==> config.mk <==
export PLATFORM = asap7
export DESIGN_NAME = dmem_ctrl
export DESIGN_NICKNAME = d
export VERILOG_FILES = /design/src/rtl/cotm32_pkg.sv /design/src/rtl/dmem_align.sv /design/src/rtl/dmem_ctrl.sv
export SDC_FILE = /design/constraint.sdc
export NUM_CORES = 1
export LEC_CHECK = 0
export BUFFER_PORTS_ARGS = -buffer_cell BUFx4_ASAP7_75t_R
export CAP_MARGIN = 10
export CORE_MARGIN = 1
export CORE_UTILIZATION = 25
export CORNER = BC
export CTS_CLUSTER_SIZE = 28
export DETAILED_ROUTE_END_ITERATION = 10
export HOLD_SLACK_MARGIN = 8.0
export SYNTH_ARGS = -nofsm -noshare
export SYNTH_HDL_FRONTEND = slang
export SYNTH_SLANG_ARGS = --single-unit
==> constraint.sdc <==
# times in ps, capacitances in fF
create_clock -name i_clk -period 571 [get_ports i_clk]
set_input_delay 28.55 -clock i_clk [delete_from_list [all_inputs] [get_ports i_clk]]
set_output_delay 28.55 -clock i_clk [all_outputs]
set_load 1 [all_outputs]
==> src/rtl/cotm32_pkg.sv <==
// Shared LSU/data-memory types and helpers.
package cotm32_pkg;

  localparam int BYTE_WIDTH = 8;

  // Access type from the load-store unit; unlisted encodings mean "no access".
  typedef enum logic [3:0] {
    LSU_NONE    = 4'd0,
    LSU_LOAD_B  = 4'd1,
    LSU_LOAD_H  = 4'd2,
    LSU_LOAD_W  = 4'd3,
    LSU_LOAD_BU = 4'd4,
    LSU_LOAD_HU = 4'd5,
    LSU_STORE_B = 4'd6,
    LSU_STORE_H = 4'd7,
    LSU_STORE_W = 4'd8
  } lsu_ls_t;

  typedef enum logic [1:0] {IDLE, REQ, RESP, DONE} dmem_state_t;

  // Byte count of an access; 0 for anything that is not a memory op.
  function automatic logic [2:0] lsu_size(lsu_ls_t op);
    case (op)
      LSU_LOAD_B, LSU_LOAD_BU, LSU_STORE_B: return 3'd1;
      LSU_LOAD_H, LSU_LOAD_HU, LSU_STORE_H: return 3'd2;
      LSU_LOAD_W, LSU_STORE_W:              return 3'd4;
      default:                              return 3'd0;
    endcase
  endfunction

  function automatic logic lsu_is_load(lsu_ls_t op);
    return op inside {LSU_LOAD_B, LSU_LOAD_H, LSU_LOAD_W, LSU_LOAD_BU, LSU_LOAD_HU};
  endfunction

endpackage

==> src/rtl/dmem_align.sv <==
// Byte-lane shifter: moves store data/strobes up into the addressed lanes,
// moves read data down to lane 0, and flags size/offset misalignment.
module dmem_align
  import cotm32_pkg::*;
#(
  parameter int DATA_WIDTH = 32
) (
  input  logic [1:0]              off,
  input  logic [2:0]              size,
  input  logic [DATA_WIDTH-1:0]   wdata,
  input  logic [DATA_WIDTH/8-1:0] wstrb,
  input  logic [DATA_WIDTH-1:0]   rdata,
  output logic [DATA_WIDTH-1:0]   wdata_sh,
  output logic [DATA_WIDTH/8-1:0] wstrb_sh,
  output logic [DATA_WIDTH-1:0]   rdata_sh,
  output logic                    misaligned
);

  assign wdata_sh   = wdata << {off, 3'b000};
  assign wstrb_sh   = wstrb << off;
  assign rdata_sh   = rdata >> {off, 3'b000};
  assign misaligned = (size == 3'd2 && off[0]) || (size == 3'd4 && off != 2'd0);

endmodule

==> src/rtl/dmem_ctrl.sv <==
// Data-memory bus controller: one LSU access at a time over a valid/ready
// request channel plus a read-response channel, with a bus timeout.
module dmem_ctrl
  import cotm32_pkg::*;
#(
  parameter int DATA_WIDTH     = 32,
  parameter int ADDR_WIDTH     = 32,
  parameter int TIMEOUT_CYCLES = 16
) (
  input  logic                    i_clk,
  input  logic                    i_rst,
  input  logic                    i_req,
  input  lsu_ls_t                 i_op,
  input  logic [ADDR_WIDTH-1:0]   i_addr,
  input  logic [DATA_WIDTH-1:0]   i_wdata,
  input  logic [DATA_WIDTH/8-1:0] i_wstrb,
  input  logic                    i_we,
  output logic [DATA_WIDTH-1:0]   o_rdata,
  output logic                    o_done,
  output logic                    o_stall,
  output logic                    o_fault_misaligned,
  output logic                    o_fault_bus,
  output logic                    o_mem_valid,
  input  logic                    i_mem_ready,
  output logic [ADDR_WIDTH-1:0]   o_mem_addr,
  output logic [DATA_WIDTH-1:0]   o_mem_wdata,
  output logic [DATA_WIDTH/8-1:0] o_mem_wstrb,
  output logic                    o_mem_we,
  input  logic                    i_mem_rvalid,
  input  logic [DATA_WIDTH-1:0]   i_mem_rdata
);

  localparam int SW = DATA_WIDTH / BYTE_WIDTH;
  localparam int CW = (TIMEOUT_CYCLES < 2) ? 1 : $clog2(TIMEOUT_CYCLES + 1);
  localparam logic [CW-1:0] TO_LAST = (TIMEOUT_CYCLES == 0) ? '0 : CW'(TIMEOUT_CYCLES - 1);

  dmem_state_t     state_q;
  logic [CW-1:0]   cnt_q;
  logic [1:0]      off_q;
  logic            load_q;
  logic            fault_bus_q;

  logic [2:0]            size;
  logic                  is_load;
  logic [1:0]            off;
  logic [DATA_WIDTH-1:0] wdata_sh;
  logic [DATA_WIDTH-1:0] rdata_sh;
  logic [SW-1:0]         wstrb_sh;
  logic                  misaligned;
  logic                  idle_req;
  logic                  accept;
  logic                  timeout_hit;

  assign size    = lsu_size(i_op);
  assign is_load = lsu_is_load(i_op);

  // The shifter sees the live offset while accepting and the latched one
  // while a load response is pending, so one instance serves both paths.
  assign off = (state_q == IDLE) ? i_addr[1:0] : off_q;

  dmem_align #(.DATA_WIDTH(DATA_WIDTH)) u_align (
    .off        (off),
    .size       (size),
    .wdata      (i_wdata),
    .wstrb      (is_load ? '0 : i_wstrb),
    .rdata      (i_mem_rdata),
    .wdata_sh   (wdata_sh),
    .wstrb_sh   (wstrb_sh),
    .rdata_sh   (rdata_sh),
    .misaligned (misaligned)
  );

  assign idle_req    = i_req && (state_q == IDLE) && (size != 3'd0);
  assign accept      = idle_req && !misaligned;
  assign timeout_hit = (TIMEOUT_CYCLES != 0) && (cnt_q >= TO_LAST);

  // Misaligned and non-access requests retire immediately from IDLE.
  assign o_done = (state_q == DONE) ||
                  (i_req && (state_q == IDLE) && (size == 3'd0 || misaligned));
  assign o_fault_misaligned = idle_req && misaligned;
  assign o_fault_bus        = fault_bus_q;
  assign o_stall            = i_req && !o_done;

  // Access FSM with timeout counter; progress on the bus wins over timeout.
  always_ff @(posedge i_clk) begin
    if (i_rst) begin
      state_q     <= IDLE;
      cnt_q       <= '0;
      off_q       <= '0;
      load_q      <= 1'b0;
      fault_bus_q <= 1'b0;
      o_rdata     <= '0;
      o_mem_valid <= 1'b0;
      o_mem_addr  <= '0;
      o_mem_wdata <= '0;
      o_mem_wstrb <= '0;
      o_mem_we    <= 1'b0;
    end else begin
      fault_bus_q <= 1'b0;
      case (state_q)
        IDLE: begin
          if (accept) begin
            off_q       <= i_addr[1:0];
            load_q      <= is_load;
            cnt_q       <= '0;
            o_mem_valid <= 1'b1;
            o_mem_addr  <= {i_addr[ADDR_WIDTH-1:2], 2'b00};
            o_mem_wdata <= wdata_sh;
            o_mem_wstrb <= wstrb_sh;
            o_mem_we    <= i_we;
            state_q     <= REQ;
          end
        end
        REQ: begin
          if (i_mem_ready) begin
            o_mem_valid <= 1'b0;
            cnt_q       <= cnt_q + CW'(1);
            state_q     <= load_q ? RESP : DONE;
          end else if (timeout_hit) begin
            o_mem_valid <= 1'b0;
            o_rdata     <= '0;
            fault_bus_q <= 1'b1;
            state_q     <= DONE;
          end else begin
            cnt_q <= cnt_q + CW'(1);
          end
        end
        RESP: begin
          if (i_mem_rvalid) begin
            o_rdata <= rdata_sh;
            state_q <= DONE;
          end else if (timeout_hit) begin
            o_rdata     <= '0;
            fault_bus_q <= 1'b1;
            state_q     <= DONE;
          end else begin
            cnt_q <= cnt_q + CW'(1);
          end
        end
        DONE:    state_q <= IDLE;
        default: state_q <= IDLE;
      endcase
    end
  end

endmodule
Word level (Yosys, flattened, before mapping)
Memory sizes are Yosys's and may differ from the RTL's.
Cells that the tools add are included.
{ "op_classes": {"addsub": 1, "n_mul": 0, "n_div": 0, "n_lt_le_gt_ge": 1, "eq_ne": 14, "shifts": 3, "muxes": 25, "n_bitwise": 0, "n_reduce_logical": 25} }
{ "op_table": {"columns": ["cell", "count"], "rows": [
  ["2-to-1 mux 32 bit", 3],
  ["one-hot mux 32 bit (2 select lines)", 1],
  ["left shift 32 x 5 -> 32 bit", 1],
  ["right shift 32 x 5 -> 32 bit", 1],
  ["2-to-1 mux 5 bit", 4],
  ["one-hot mux 5 bit (3 select lines)", 1],
  ["2-to-1 mux 2 bit", 5],
  ["== test 4 x 2 -> 1 bit, second input constant", 2],
  ["== test 4 x 3 -> 1 bit, second input constant", 2],
  ["logical AND 1 bit", 8],
  ["one-hot mux 2 bit (4 select lines)", 1],
  ["2-to-1 mux 1 bit", 7],
  ["inequality test 2 bit, second input constant", 3],
  ["AND reduction 3 bit", 2],
  ["nonzero test 2 bit", 3],
  ["nonzero test 3 bit", 2],
  ["adder 5 x 1 -> 5 bit, second input constant", 1],
  [">= comparator 5 x 4 -> 1 bit, second input constant", 1],
  ["nonzero test 5 bit", 1],
  ["== test 2 bit, second input constant", 2],
  ["== test 4 x 1 -> 1 bit, second input constant", 1],
  ["2-to-1 mux 4 bit", 1],
  ["one-hot mux 1 bit (2 select lines)", 2],
  ["AND reduction 2 bit", 2],
  ["9 further kinds", 12]
]} }
{ "word_totals": {"regBits": 111, "latchBits": 0, "ramBits": 0, "mem_bits_ro": 48, "in_bits": 110, "wordCells": 81, "mem_count": 1} }
{ "memory_table": {"columns": ["name", "words", "width", "rd", "rd_clocked_by_memory_dff", "wr", "line_no", "source"], "rows": [
  ["(no name shown)", 16, 3, 1, 0, 0, "cotm32_pkg.sv:23", "case (op)"]
]} }

Logic depth before layout (Yosys ltp)
Gate-level depths: netlist of run 1.
{ "logic_depth": {"word_depth": 10, "depth_mapped": 10, "mapped_depth_nobuf": 6} }

Cells and area by module
From an unflattened synthesis of run 1, not the netlist that was laid out.
{ "unflattened": {"cells_unflattened": 816, "hier_area_um2": 96.811} }
{ "modules_own_cells": {"columns": ["module", "n_inst", "cells_per_inst", "area_each_um2"], "rows": [
  ["dmem_ctrl", 1, 602, 74.212],
  ["dmem_align", 1, 214, 22.599]
]} }

Least setup slack after synthesis of run 1
No wires, ideal clock.
{ "synth_path": {"path_kind": "flip-flop to flip-flop", "from": "register state_q[0]", "to": "register o_mem_wdata[18]", "arrival_time_ps": 235.9, "slack_ps": 325.0, "stages_incl_launch_ff": 11, "path_buffers": 4, "period_less_slack_ps": 246.0, "path_cell_list": "DFFHQNx1 BUFx6f NAND2x2 OR2x2 BUFx3 AO32x1 BUFx3 AO211x2 BUFx3 AO221x1 OA211x2"} }
{ "synth_between": {"elab_chain_len": 8} }
{ "synth_lines": {"columns": ["element", "line_no", "source"], "rows": [
  ["start: declaration", "dmem_ctrl.sv:37", "dmem_state_t state_q;"],
  ["start signal: assignment", "dmem_ctrl.sv:118", "state_q <= load_q ? RESP : DONE;"],
  ["logical NOT 2 bit (*)", "dmem_ctrl.sv:59, dmem_ctrl.sv:73, dmem_ctrl.sv:100", null],
  ["parallel branches: the longest is 7 deep, another holds left shift 32 x 5 -> 32 bit", null, null],
  ["end signal: assignment", "dmem_ctrl.sv:108", "o_mem_wdata <= wdata_sh;"],
  ["end: declaration", "dmem_ctrl.sv:26", "output logic [DATA_WIDTH-1:0] o_mem_wdata,"]
]} }
Every way passes the cells marked *.
A chain may end at the register's enable or synchronous reset.

Worst setup path after layout of run 1
{ "layout_path": {"from": "register state_q[1]", "to": "register o_mem_addr[27]"} }
{ "layout_between": {"elab_chain_len": 8} }
{ "layout_lines": {"columns": ["element", "line_no", "source"], "rows": [
  ["logical NOT 2 bit (*)", "dmem_ctrl.sv:59, dmem_ctrl.sv:73, dmem_ctrl.sv:100", null],
  ["2-to-1 mux 2 bit", "dmem_ctrl.sv:59", "assign off = (state_q == IDLE) ? i_addr[1:0] : off_q;"],
  ["nonzero test 2 bit", "dmem_align.sv:22", "assign misaligned = (size == 3'd2 && off[0]) || (size == 3'd4 && off != 2'd0);"],
  ["logical AND 1 bit", "dmem_align.sv:22", null],
  ["logical OR 1 bit", "dmem_align.sv:22", null],
  ["logical NOT 1 bit", "dmem_ctrl.sv:74", "assign accept = idle_req && !misaligned;"],
  ["logical AND 1 bit", "dmem_ctrl.sv:74", null],
  ["AND reduction 2 bit (no line) (*)", null, null],
  ["end signal: assignment", "dmem_ctrl.sv:107", "o_mem_addr <= {i_addr[ADDR_WIDTH-1:2], 2'b00};"],
  ["end: declaration", "dmem_ctrl.sv:25", "output logic [ADDR_WIDTH-1:0] o_mem_addr,"]
]} }
Every way passes the cells marked *; elsewhere a longest branch is shown, timed or not.

==> results of run 1 <==
[metal layers]
layer,vias up,part of all wire,track usage
M7,-,0,0
M5,0,0.090,0.0424
M2,4060,0.41,0.173
M6,0,0,0
M4,174,0.095,0.0243
M1,2993,-,-
M3,516,0.41,0.122
[sequential cells by signal, summed over array words and instances (netlist names)]
| signal | count |
|---|---|
| o_mem_valid | 1 |
| o_mem_addr | 30 |
| o_mem_wdata | 32 |
| off_q | 2 |
| cnt_q | 5 |
| o_mem_wstrb | 4 |
| o_fault_bus | 1 |
| load_q | 1 |
| o_mem_we | 1 |
| state_q | 2 |
| o_rdata | 32 |
[worst paths after layout]
kind	to	slack (ps)	cells past startpoint
setup / recovery	o_mem_addr[27]$_SDFFE_PP0P_	178	7
hold / removal	o_fault_bus$_SDFF_PP0_	13	4
setup reg to reg	o_mem_addr[27]$_SDFFE_PP0P_	178	7
hold reg to reg	load_q$_SDFFE_PP0P_	45	2
[power by group through the flow]
stage | clock, mW | sequential (mW) | combinational [mW]
floorplan | 0 | 0.344 | 0.213
global placement | 0 | 0.347 | 0.291
detailed placement | 0 | 0.347 | 0.292
CTS | 0.217 | 0.335 | 0.297
global route | 0.225 | 0.336 | 0.310
finish | 0.214 | 0.335 | 0.296
[cells in the final DEF (no fill, tap or decap), types with 6 or more instances in the layout]
cell / Yosys / final
NOR2x1: 22 / 22
OA21x2: 72 / 72
BUFx2: 52 / 24
OA211x2: 60 / 60
AND3x1: 120 / 120
AND2x2: 23 / 23
NAND2x1: 23 / 23
AO21x1: 52 / 52
BUFx3: 8 / 6
DFFHQNx1: 111 / 111
AO221x1: 27 / 27
BUFx4: 0 / 222
OR2x2: 38 / 38
INVx1: 111 / 110
[cell type report]
cell class	count	share of cell area
multi-input combinational	475	0.413
sequential	111	0.280
timing repair buffer	242	0.207
inverter	111	0.0421
tap	138	0.0348
clock buffer	13	0.0181
clock inverter	3	0.00454
tie	2	0.000756
[critical path, cell delays in order, from the launching register on]
cell and delay [ps]:
DFFHQNx1 62, NAND2x2 25, NAND2x1 44, BUFx3 35, AO32x1 38, AO211x2 93
OR2x2 33, OA211x2 19
[cells by family after synthesis]
family / Yosys count
XOR/XNOR: 4
AO/OA/AOI/OAI: 231
other: 1
flip-flops: 111
buffers and inverters: 173
AND/OR/NAND/NOR: 240
[per-stage QoR]
step	setup slack [ps]	util	power, mW	hold slack, ps
detailed placement	192	0.316	0.639	44.5
floorplan	325	-	0.557	34.4
CTS	194	0.329	0.848	9.98
global placement	197	0.316	0.638	44.2
finish	178	0.329	0.845	12.9
global route	168	0.329	0.871	10.1
[timing repair]
action	4_1_cts	5_1_grt
hold buffers	23	0
hold endpoints to repair	25	0
setup endpoints to repair	0	0
==> flow_summary.ini, run 1 <==
[outcome]
status = finished, final reports clean

[clock_tree]
clk_pin_slew_worst_paths_ps = 25
cts-root-buf = BUFx4
cts_inserted_buffers = 9
insertion_delay_ps = 52
cts_tree = built
clock_path_buffers = 2
cts_setup_buffers = 0
htree_levels = 3
ctsResizeCount = 0
cts.sinks = 111

[power_and_ir_drop]
comb_power_share = 0.350
internal-power_mw = 0.583
p_leak_nw = 78.9
p_clk_frac = 0.253
switchingPower_mw = 0.262
power_density_mw_per_mm2 = 7300
p_sw_frac = 0.310
pwr-share-seq = 0.396
ir_worst_vdd_uv = 1830

[timing]
rsz0062_at_grt = false
period_minus_slack_ps = 393
fin_tns_setup_ps = 0
fmax_ghz = 2.55
setup_viol = 0
drv_slew = 0
relSlewSlack = 0.160
worstMarginPinSlew_ps = 269
skew_ps = 3.67
fin_crit_sh = 0.688
hold_violations = 0

[place]
dp_hpwl_mm = 2.02
dp_cells = 1056
place_area_um2 = 111
io_buffers = 213
globalplace.congestion = 0.572

[synth]
synthSimpleGateAreaFrac = 0.238
synth_comb_area_leader = compound AO/OA/AOI/OAI gates
synthXorXnorAreaFrac = 0.00714
synth_area_um2 = 89.8
async_flop_share = 0
synth_area_leaders = DFFHQNx1, AND3x1, OA21x2
yosys.area.top_type = DFFHQNx1
synth.most_common_cell = AND3x1
synth_cell_types = 33
synth_fa_ha_area_frac = 0
yosysSeqAreaShare = 0.360
ys.flop_type = DFFHQNx1
synth_common_cells = AND3x1, DFFHQNx1, INVx1
synth_compound_area_frac = 0.287
avgSynthCellArea_um2 = 0.118
yosysTopAreaCellShare = 0.360
yosys_register_bits = 111
synth_cells = 760
yosysWarnings = 1

[floorplanning]
die_y_um = 21.0
initial_core_util = 0.255
die_x_um = 21.0
io_pins = 216
num_rows = 69
core_area_um2 = 352
die_area_um2 = 439

[job]
maxCapViolations = 0

[worst_setup_path]
crit_required_ps = 613
worstSetupEndpointType = flop
crit_start = state_q[1]$_SDFFE_PP0P_
cp-start-kind = flop
crit_type = reg2reg
crit_arrival_ps = 435
cp_max_fo = 72
r2r_start = state_q[1]$_SDFFE_PP0P_

[detailed_routing]
viasPerCell = 7.07
dr_wl_m4_um = 258
drtIter0Drc = 189
drt-total-wl_mm = 2.72
drc = 0
dr_wl_m3_mm = 1.11
vias = 7743
ant_nets = 0
wl_per_cell_um = 2.49
wl_m2_mm = 1.11
drt_first_pass_iters = 4

[worst_hold_path]
holdCritStartpoint = i_mem_rvalid
worstHoldPathType = in2reg

[cells_and_area]
multi_input_area_um2 = 47.8
fin_nets = 1062
diodes = 0
n_fill_cell = 1703
fin_cells = 1095
final-seq-area_um2 = 32.4
stdcell_area_um2 = 116
area_delta_synth_final_pct = 28.8
drive_gt1_frac = 0.482

[global_route]
grt_pass1_vias = 6971
grt.overflow.total = 0
grt_start_max_net_pins = 80
grt_use_total = 0.0729
grt_pass1_wl_mm = 3.94
No activity file was read; power rests on OpenSTA's default activity.
==> run 2: changes to the inputs <==
==> constraint.sdc (replaced) <==
# times in ps, capacitances in fF
create_clock -name i_clk -period 371 [get_ports i_clk]
set_input_delay 18.55 -clock i_clk [delete_from_list [all_inputs] [get_ports i_clk]]
set_output_delay 18.55 -clock i_clk [all_outputs]
set_load 1 [all_outputs]
==> flow_summary.ini, run 2 (synthesized netlist as in run 1, its figures left out) <==
[outcome]
status = finished, final reports clean

[worst_setup_path]
crit_arrival_ps = 285
crit_slowest_cell = DFFHQNx1
crit_required_ps = 352
r2r_start = state_q[0]$_SDFFE_PP0P_
cp-start-kind = flop
cp_top_family = simple AND/OR/NAND/NOR gates
cpPeakStageDelay_ps = 62
cp_max_fo = 10
cp_cell_sequence = NAND2x2 -> OR2x2 -> AO32x1 -> NAND2x1 -> AND2x2 -> OA211x2 -> BUFx4
cp_num_buf_inv = 1
crit_type = reg2out
crit_start = state_q[0]$_SDFFE_PP0P_
worstSetupEndpointType = output port

[floorplanning]
die_y_um = 21.0
num_rows = 69
die_x_um = 21.0
io_pins = 216
die_area_um2 = 439
core_area_um2 = 352
initial_core_util = 0.255

[timing]
fin_crit_sh = 0.818
period_minus_slack_ps = 303
hold_violations = 0
fin_tns_setup_ps = 0
worstMarginPinSlew_ps = 142
fmax_ghz = 3.30
relSlewSlack = 0.556
rsz0062_at_grt = false
setup_viol = 0
skew_ps = 4.15
fin_hold_ws_ps = 11.0
drv_slew = 0

[detailed_routing]
wl_per_cell_um = 2.37
viasPerCell = 6.91
drt-total-wl_mm = 2.75
drt_first_pass_iters = 4
vias = 8011
ant_nets = 0
drc = 0
drtIter0Drc = 278

[clock_tree]
cts.sinks = 111
clock_path_buffers = 2
cts_tree = built
htree_levels = 3
clk_pin_slew_worst_paths_ps = 24
ctsResizeCount = 0
cts_inserted_buffers = 9
insertion_delay_ps = 52
cts-root-buf = BUFx4

[global_route]
grt_pass1_vias = 7353
grt_use_total = 0.0739
grt.overflow.total = 0
grt_pass1_wl_mm = 4.01
grt_start_max_net_pins = 56

[cells_and_area]
drive_gt1_frac = 0.515
multi_input_area_um2 = 47.8
reg_top3 = o_mem_wdata x32, o_rdata x32, o_mem_addr x30
final_cell_mix = BUFx4, AND3x1, DFFHQNx1
final_common_cell = BUFx4
diodes = 0
n_fill_cell = 1748
final-seq-area_um2 = 32.4
fin_nets = 1127
area_delta_synth_final_pct = 34.2

[worst_hold_path]
holdCritStartpoint = i_mem_rdata[27]
worstHoldPathType = in2reg

[place]
globalplace.congestion = 0.577
dp_hpwl_mm = 2.06
io_buffers = 213

[power_and_ir_drop]
p_leak_nw = 82.1
ir_worst_vdd_uv = 2550
power_density_mw_per_mm2 = 10800

[job]
maxCapViolations = 0
-- run 2: cell count changes in the layout (fill, tap and decap cells not counted), sizes merged --
cell,delta
INV,+1
BUF,+64
-- run 2: final timing paths --
path / end / slack, ps / cells past startpoint
worst min-delay path: o_rdata[27]$_SDFFE_PP0P_ / 11 / 5
worst max register to register: o_mem_addr[24]$_SDFFE_PP0P_ / 75 / 6
worst min register to register: load_q$_SDFFE_PP0P_ / 46 / 2
worst max-delay path: o_stall / 68 / 7
-- run 2: cell type report --
class	count	share of cell area
Multi-Input combinational cell	475	0.396
Sequential cell	111	0.269
Timing Repair Buffer	307	0.239
Inverter	111	0.0404
Tap cell	138	0.0334
Clock buffer	12	0.0168
Clock inverter	4	0.00448
Tie cell	2	0.000726
-- run 2: timing repair --
item | CTS | global route
setup buffers | 0 | 0
hold buffers | 77 | 4
endpoints found under the hold margin | 69 | 4
-- run 2: worst register-to-register path, delay by kind of cell (launching register included) --
kind                   cells  stage delay, ps
buffers and inverters      1              36
AO/OA/AOI/OAI              3             141
AND/OR/NAND/NOR            2              57
flip-flops                 1              62
-- run 2: metrics by stage --
stage	cell area (um^2)	std cells	utilization	power, mW	setup slack, ps
2_1_floorplan	89.9	761	-	0.858	125
6_report	121	1160	0.342	1.30	67.7
3_3_place_gp	112	1063	0.318	0.980	76.4
4_1_cts	120	1156	0.342	1.31	65.3
5_1_grt	121	1160	0.342	1.34	55.2
3_5_place_dp	112	1063	0.318	0.981	74.2
-- run 2: routing by layer --
layer	track usage	routed length [um]	vias to the layer above
M1	-	-	3123
M2	0.168	1090	4165
M3	0.136	1190	536
M4	0.0273	273	180
M5	0.0321	188	5
M6	0	3	2
M7	0	0	-
-- run 2: power by group --
part           switching (mW)  total, mW  internal (mW)
combinational           0.220      0.467          0.247
clock                   0.166      0.322          0.155
sequential             0.0146      0.515          0.500
==> run 3: changes to the inputs <==
--- a/config.mk
+++ b/config.mk
@@ -5,6 +5,7 @@
 export SDC_FILE = /design/constraint.sdc
 export NUM_CORES = 1
 export LEC_CHECK = 0
+export ABC_AREA = 1
 export BUFFER_PORTS_ARGS = -buffer_cell BUFx4_ASAP7_75t_R
 export CAP_MARGIN = 10
 export CORE_MARGIN = 1
==> constraint.sdc (replaced) <==
# times in ps, capacitances in fF
create_clock -name i_clk -period 245 [get_ports i_clk]
set_input_delay 12.25 -clock i_clk [delete_from_list [all_inputs] [get_ports i_clk]]
set_output_delay 12.25 -clock i_clk [all_outputs]
set_load 1 [all_outputs]
==> flow_summary.ini, run 3 <==
[timing]
hold_violations = 0
period_minus_slack_ps = 248
fin_crit_sh = 1.01
fmax_ghz = 4.03
drv_slew = 0
setup_slack_ps = -3.02
setup_viol = 2
relSlewSlack = 0.360
skew_ps = 3.99
rsz0062_at_grt = true
worstMarginPinSlew_ps = 205

[power_and_ir_drop]
comb_power_share = 0.380
p_sw_frac = 0.314
p_leak_nw = 92.3
pwr-share-seq = 0.376
ir_worst_vdd_uv = 6950
switchingPower_mw = 0.668
internal-power_mw = 1.46
power_density_mw_per_mm2 = 15100
p_clk_frac = 0.245

[floorplanning]
core_area_um2 = 370
die_y_um = 21.3
die_area_um2 = 455
num_rows = 71
io_pins = 216
initial_core_util = 0.253
die_x_um = 21.3

[job]
maxCapViolations = 0

[global_route]
grt_use_m4 = 0.0254
use_m3 = 0.140
grt.busiest_layer = M2
grt_pass1_vias = 8176
grt.overflow.total = 0
grt_pass1_wl_mm = 4.15
grt_start_max_net_pins = 66
m2_usage = 0.157
grt_use_total = 0.0710

[synth]
avgSynthCellArea_um2 = 0.117
synth_area_um2 = 93.4
ys.flop_type = DFFHQNx1
synth_common_cells = INVx1, DFFHQNx1, AOI21x1
synth_area_leaders = DFFHQNx1, AOI21x1, AO21x1
yosys.area.top_type = DFFHQNx1
yosysTopAreaCellShare = 0.347
async_flop_share = 0
synth_cells = 799
yosys_register_bits = 111
yosysSeqAreaShare = 0.347
yosysWarnings = 1
synth.most_common_cell = INVx1
synth_cell_types = 28

[outcome]
violations = setup timing
status = finished, violations left

[detailed_routing]
drc = 0
wl_m2_mm = 1.06
viasPerCell = 6.04
drt-total-wl_mm = 2.72
dr_wl_m3_mm = 1.28
drt_first_pass_iters = 4
vias = 8474
drtIter0Drc = 81
dr_wl_m4_um = 250
ant_nets = 0
wl_per_cell_um = 1.94

[worst_setup_path]
worstSetupEndpointType = output port
r2r_start = state_q[0]$_SDFFE_PP0P_
reg2reg_depth = 11
cp-endpoint = o_done
cp_max_fo = 4
crit_required_ps = 233
r2r-end = o_mem_addr[12]$_SDFFE_PP0P_
cp-start-kind = flop
crit_arrival_ps = 236
crit_start = state_q[1]$_SDFFE_PP0P_
reg2reg_slack_ps = 6
crit_type = reg2out

[clock_tree]
clk_pin_slew_worst_paths_ps = 24
cts_tree = built
htree_levels = 3
cts.sinks = 111
clock_path_buffers = 2
cts-root-buf = BUFx4
insertion_delay_ps = 52
cts_inserted_buffers = 9

[worst_hold_path]
worstHoldPathType = in2reg

[place]
io_buffers = 213
place_area_um2 = 118
preCtsSetupSlack_ps = 13.2
globalplace.congestion = 0.548
dp_hpwl_mm = 1.99

[cells_and_area]
postLayoutCoreUtil = 0.382
reg_top3 = o_mem_wdata x32, o_rdata x32, o_mem_addr x30
final_cell_mix = BUFx2, BUFx4, INVx1
area_delta_synth_final_pct = 51.3
stdcell_area_um2 = 141
final_common_cell = BUFx2
drive_gt1_frac = 0.499
diodes = 0
fin_nets = 1367
## run 3: power groups by stage
| stage | clock, mW | sequential (mW) | combinational [mW] |
|---|---|---|---|
| detailed placement | 0 | 0.826 | 0.669 |
| CTS | 0.531 | 0.799 | 0.779 |
| global route | 0.548 | 0.803 | 0.845 |
| floorplan | 0 | 0.820 | 0.460 |
| global placement | 0 | 0.826 | 0.667 |
| finish | 0.521 | 0.799 | 0.808 |
## run 3: worst max-delay path, stage by stage (launching register included)
cell	delay (ps)
DFFHQNx2	56
AOI21x1	22
INVx2	12
NAND2x2	15
NOR2x1	13
OAI21x1	11
NOR2x1	12
BUFx3	16
OAI21x1	9
BUFx4f	15
## run 3: worst min-delay path by stage
stage               slack, ps                      endpoint            start  cells past startpoint
floorplan                  15   o_mem_addr[14]$_SDFFE_PP0P_       i_addr[14]                      2
global placement           33   o_mem_addr[11]$_SDFFE_PP0P_       i_addr[11]                      3
detailed placement         33   o_mem_addr[15]$_SDFFE_PP0P_       i_addr[15]                      3
CTS                         2  o_mem_wdata[24]$_SDFFE_PP0P_      i_wdata[24]                      5
global route                7    o_mem_addr[6]$_SDFFE_PP0P_        i_addr[6]                      6
finish                     10       o_rdata[3]$_SDFFE_PP0P_  i_mem_rdata[27]                      5
## run 3: area by class of cell
class | instances | area, um^2
Timing Repair Buffer | 501 | 45.5
Tap cell | 142 | 4.14
Clock buffer | 13 | 2.35
Multi-Input combinational cell | 483 | 50.0
Fill cell | 1809 | 228
Sequential cell | 111 | 32.4
Inverter | 149 | 6.59
Tie cell | 2 | 0.0875
Clock inverter | 3 | 0.277
## run 3: what timing repair did
item	CTS	global route
pin swaps	6	17
setup buffers	6	9
gates cloned	0	5
endpoints found under the setup margin	2	50
resized for setup	11	34
hold buffers	232	1
hold endpoints to repair	98	1
## run 3: cell families (layout without fill, tap and decap cells)
kind of cell / count (synthesis) / in the layout / share of synthesized area
AO/OA/AOI/OAI: 307 / 307 / 0.358
XOR/XNOR: 3 / 3 / 0.00515
AND/OR/NAND/NOR: 173 / 173 / 0.169
other: 1 / 2 / 0.000469
buffers and inverters: 204 / 666 / 0.121
flip-flops: 111 / 111 / 0.347
## run 3: metal layers
layer  part of all wire  vias up
M2                 0.39     4403
M3                 0.47      447
M1                    -     3479
M6                    0        0
M7                    0        -
M4                0.092      143
M5                0.049        2
## run 3: stage by stage
| step | power (mW) | std cells | hold slack, ps | setup TNS (ps) |
|---|---|---|---|---|
| floorplan | 1.28 | 800 | 15.0 | 0 |
| global placement | 1.49 | 1135 | 33.0 | 0 |
| detailed placement | 1.50 | 1135 | 33.4 | 0 |
| CTS | 2.11 | 1389 | 1.63 | -12.0 |
| global route | 2.20 | 1404 | 7.40 | -67.7 |
| finish | 2.13 | 1404 | 10.4 | -4.77 |
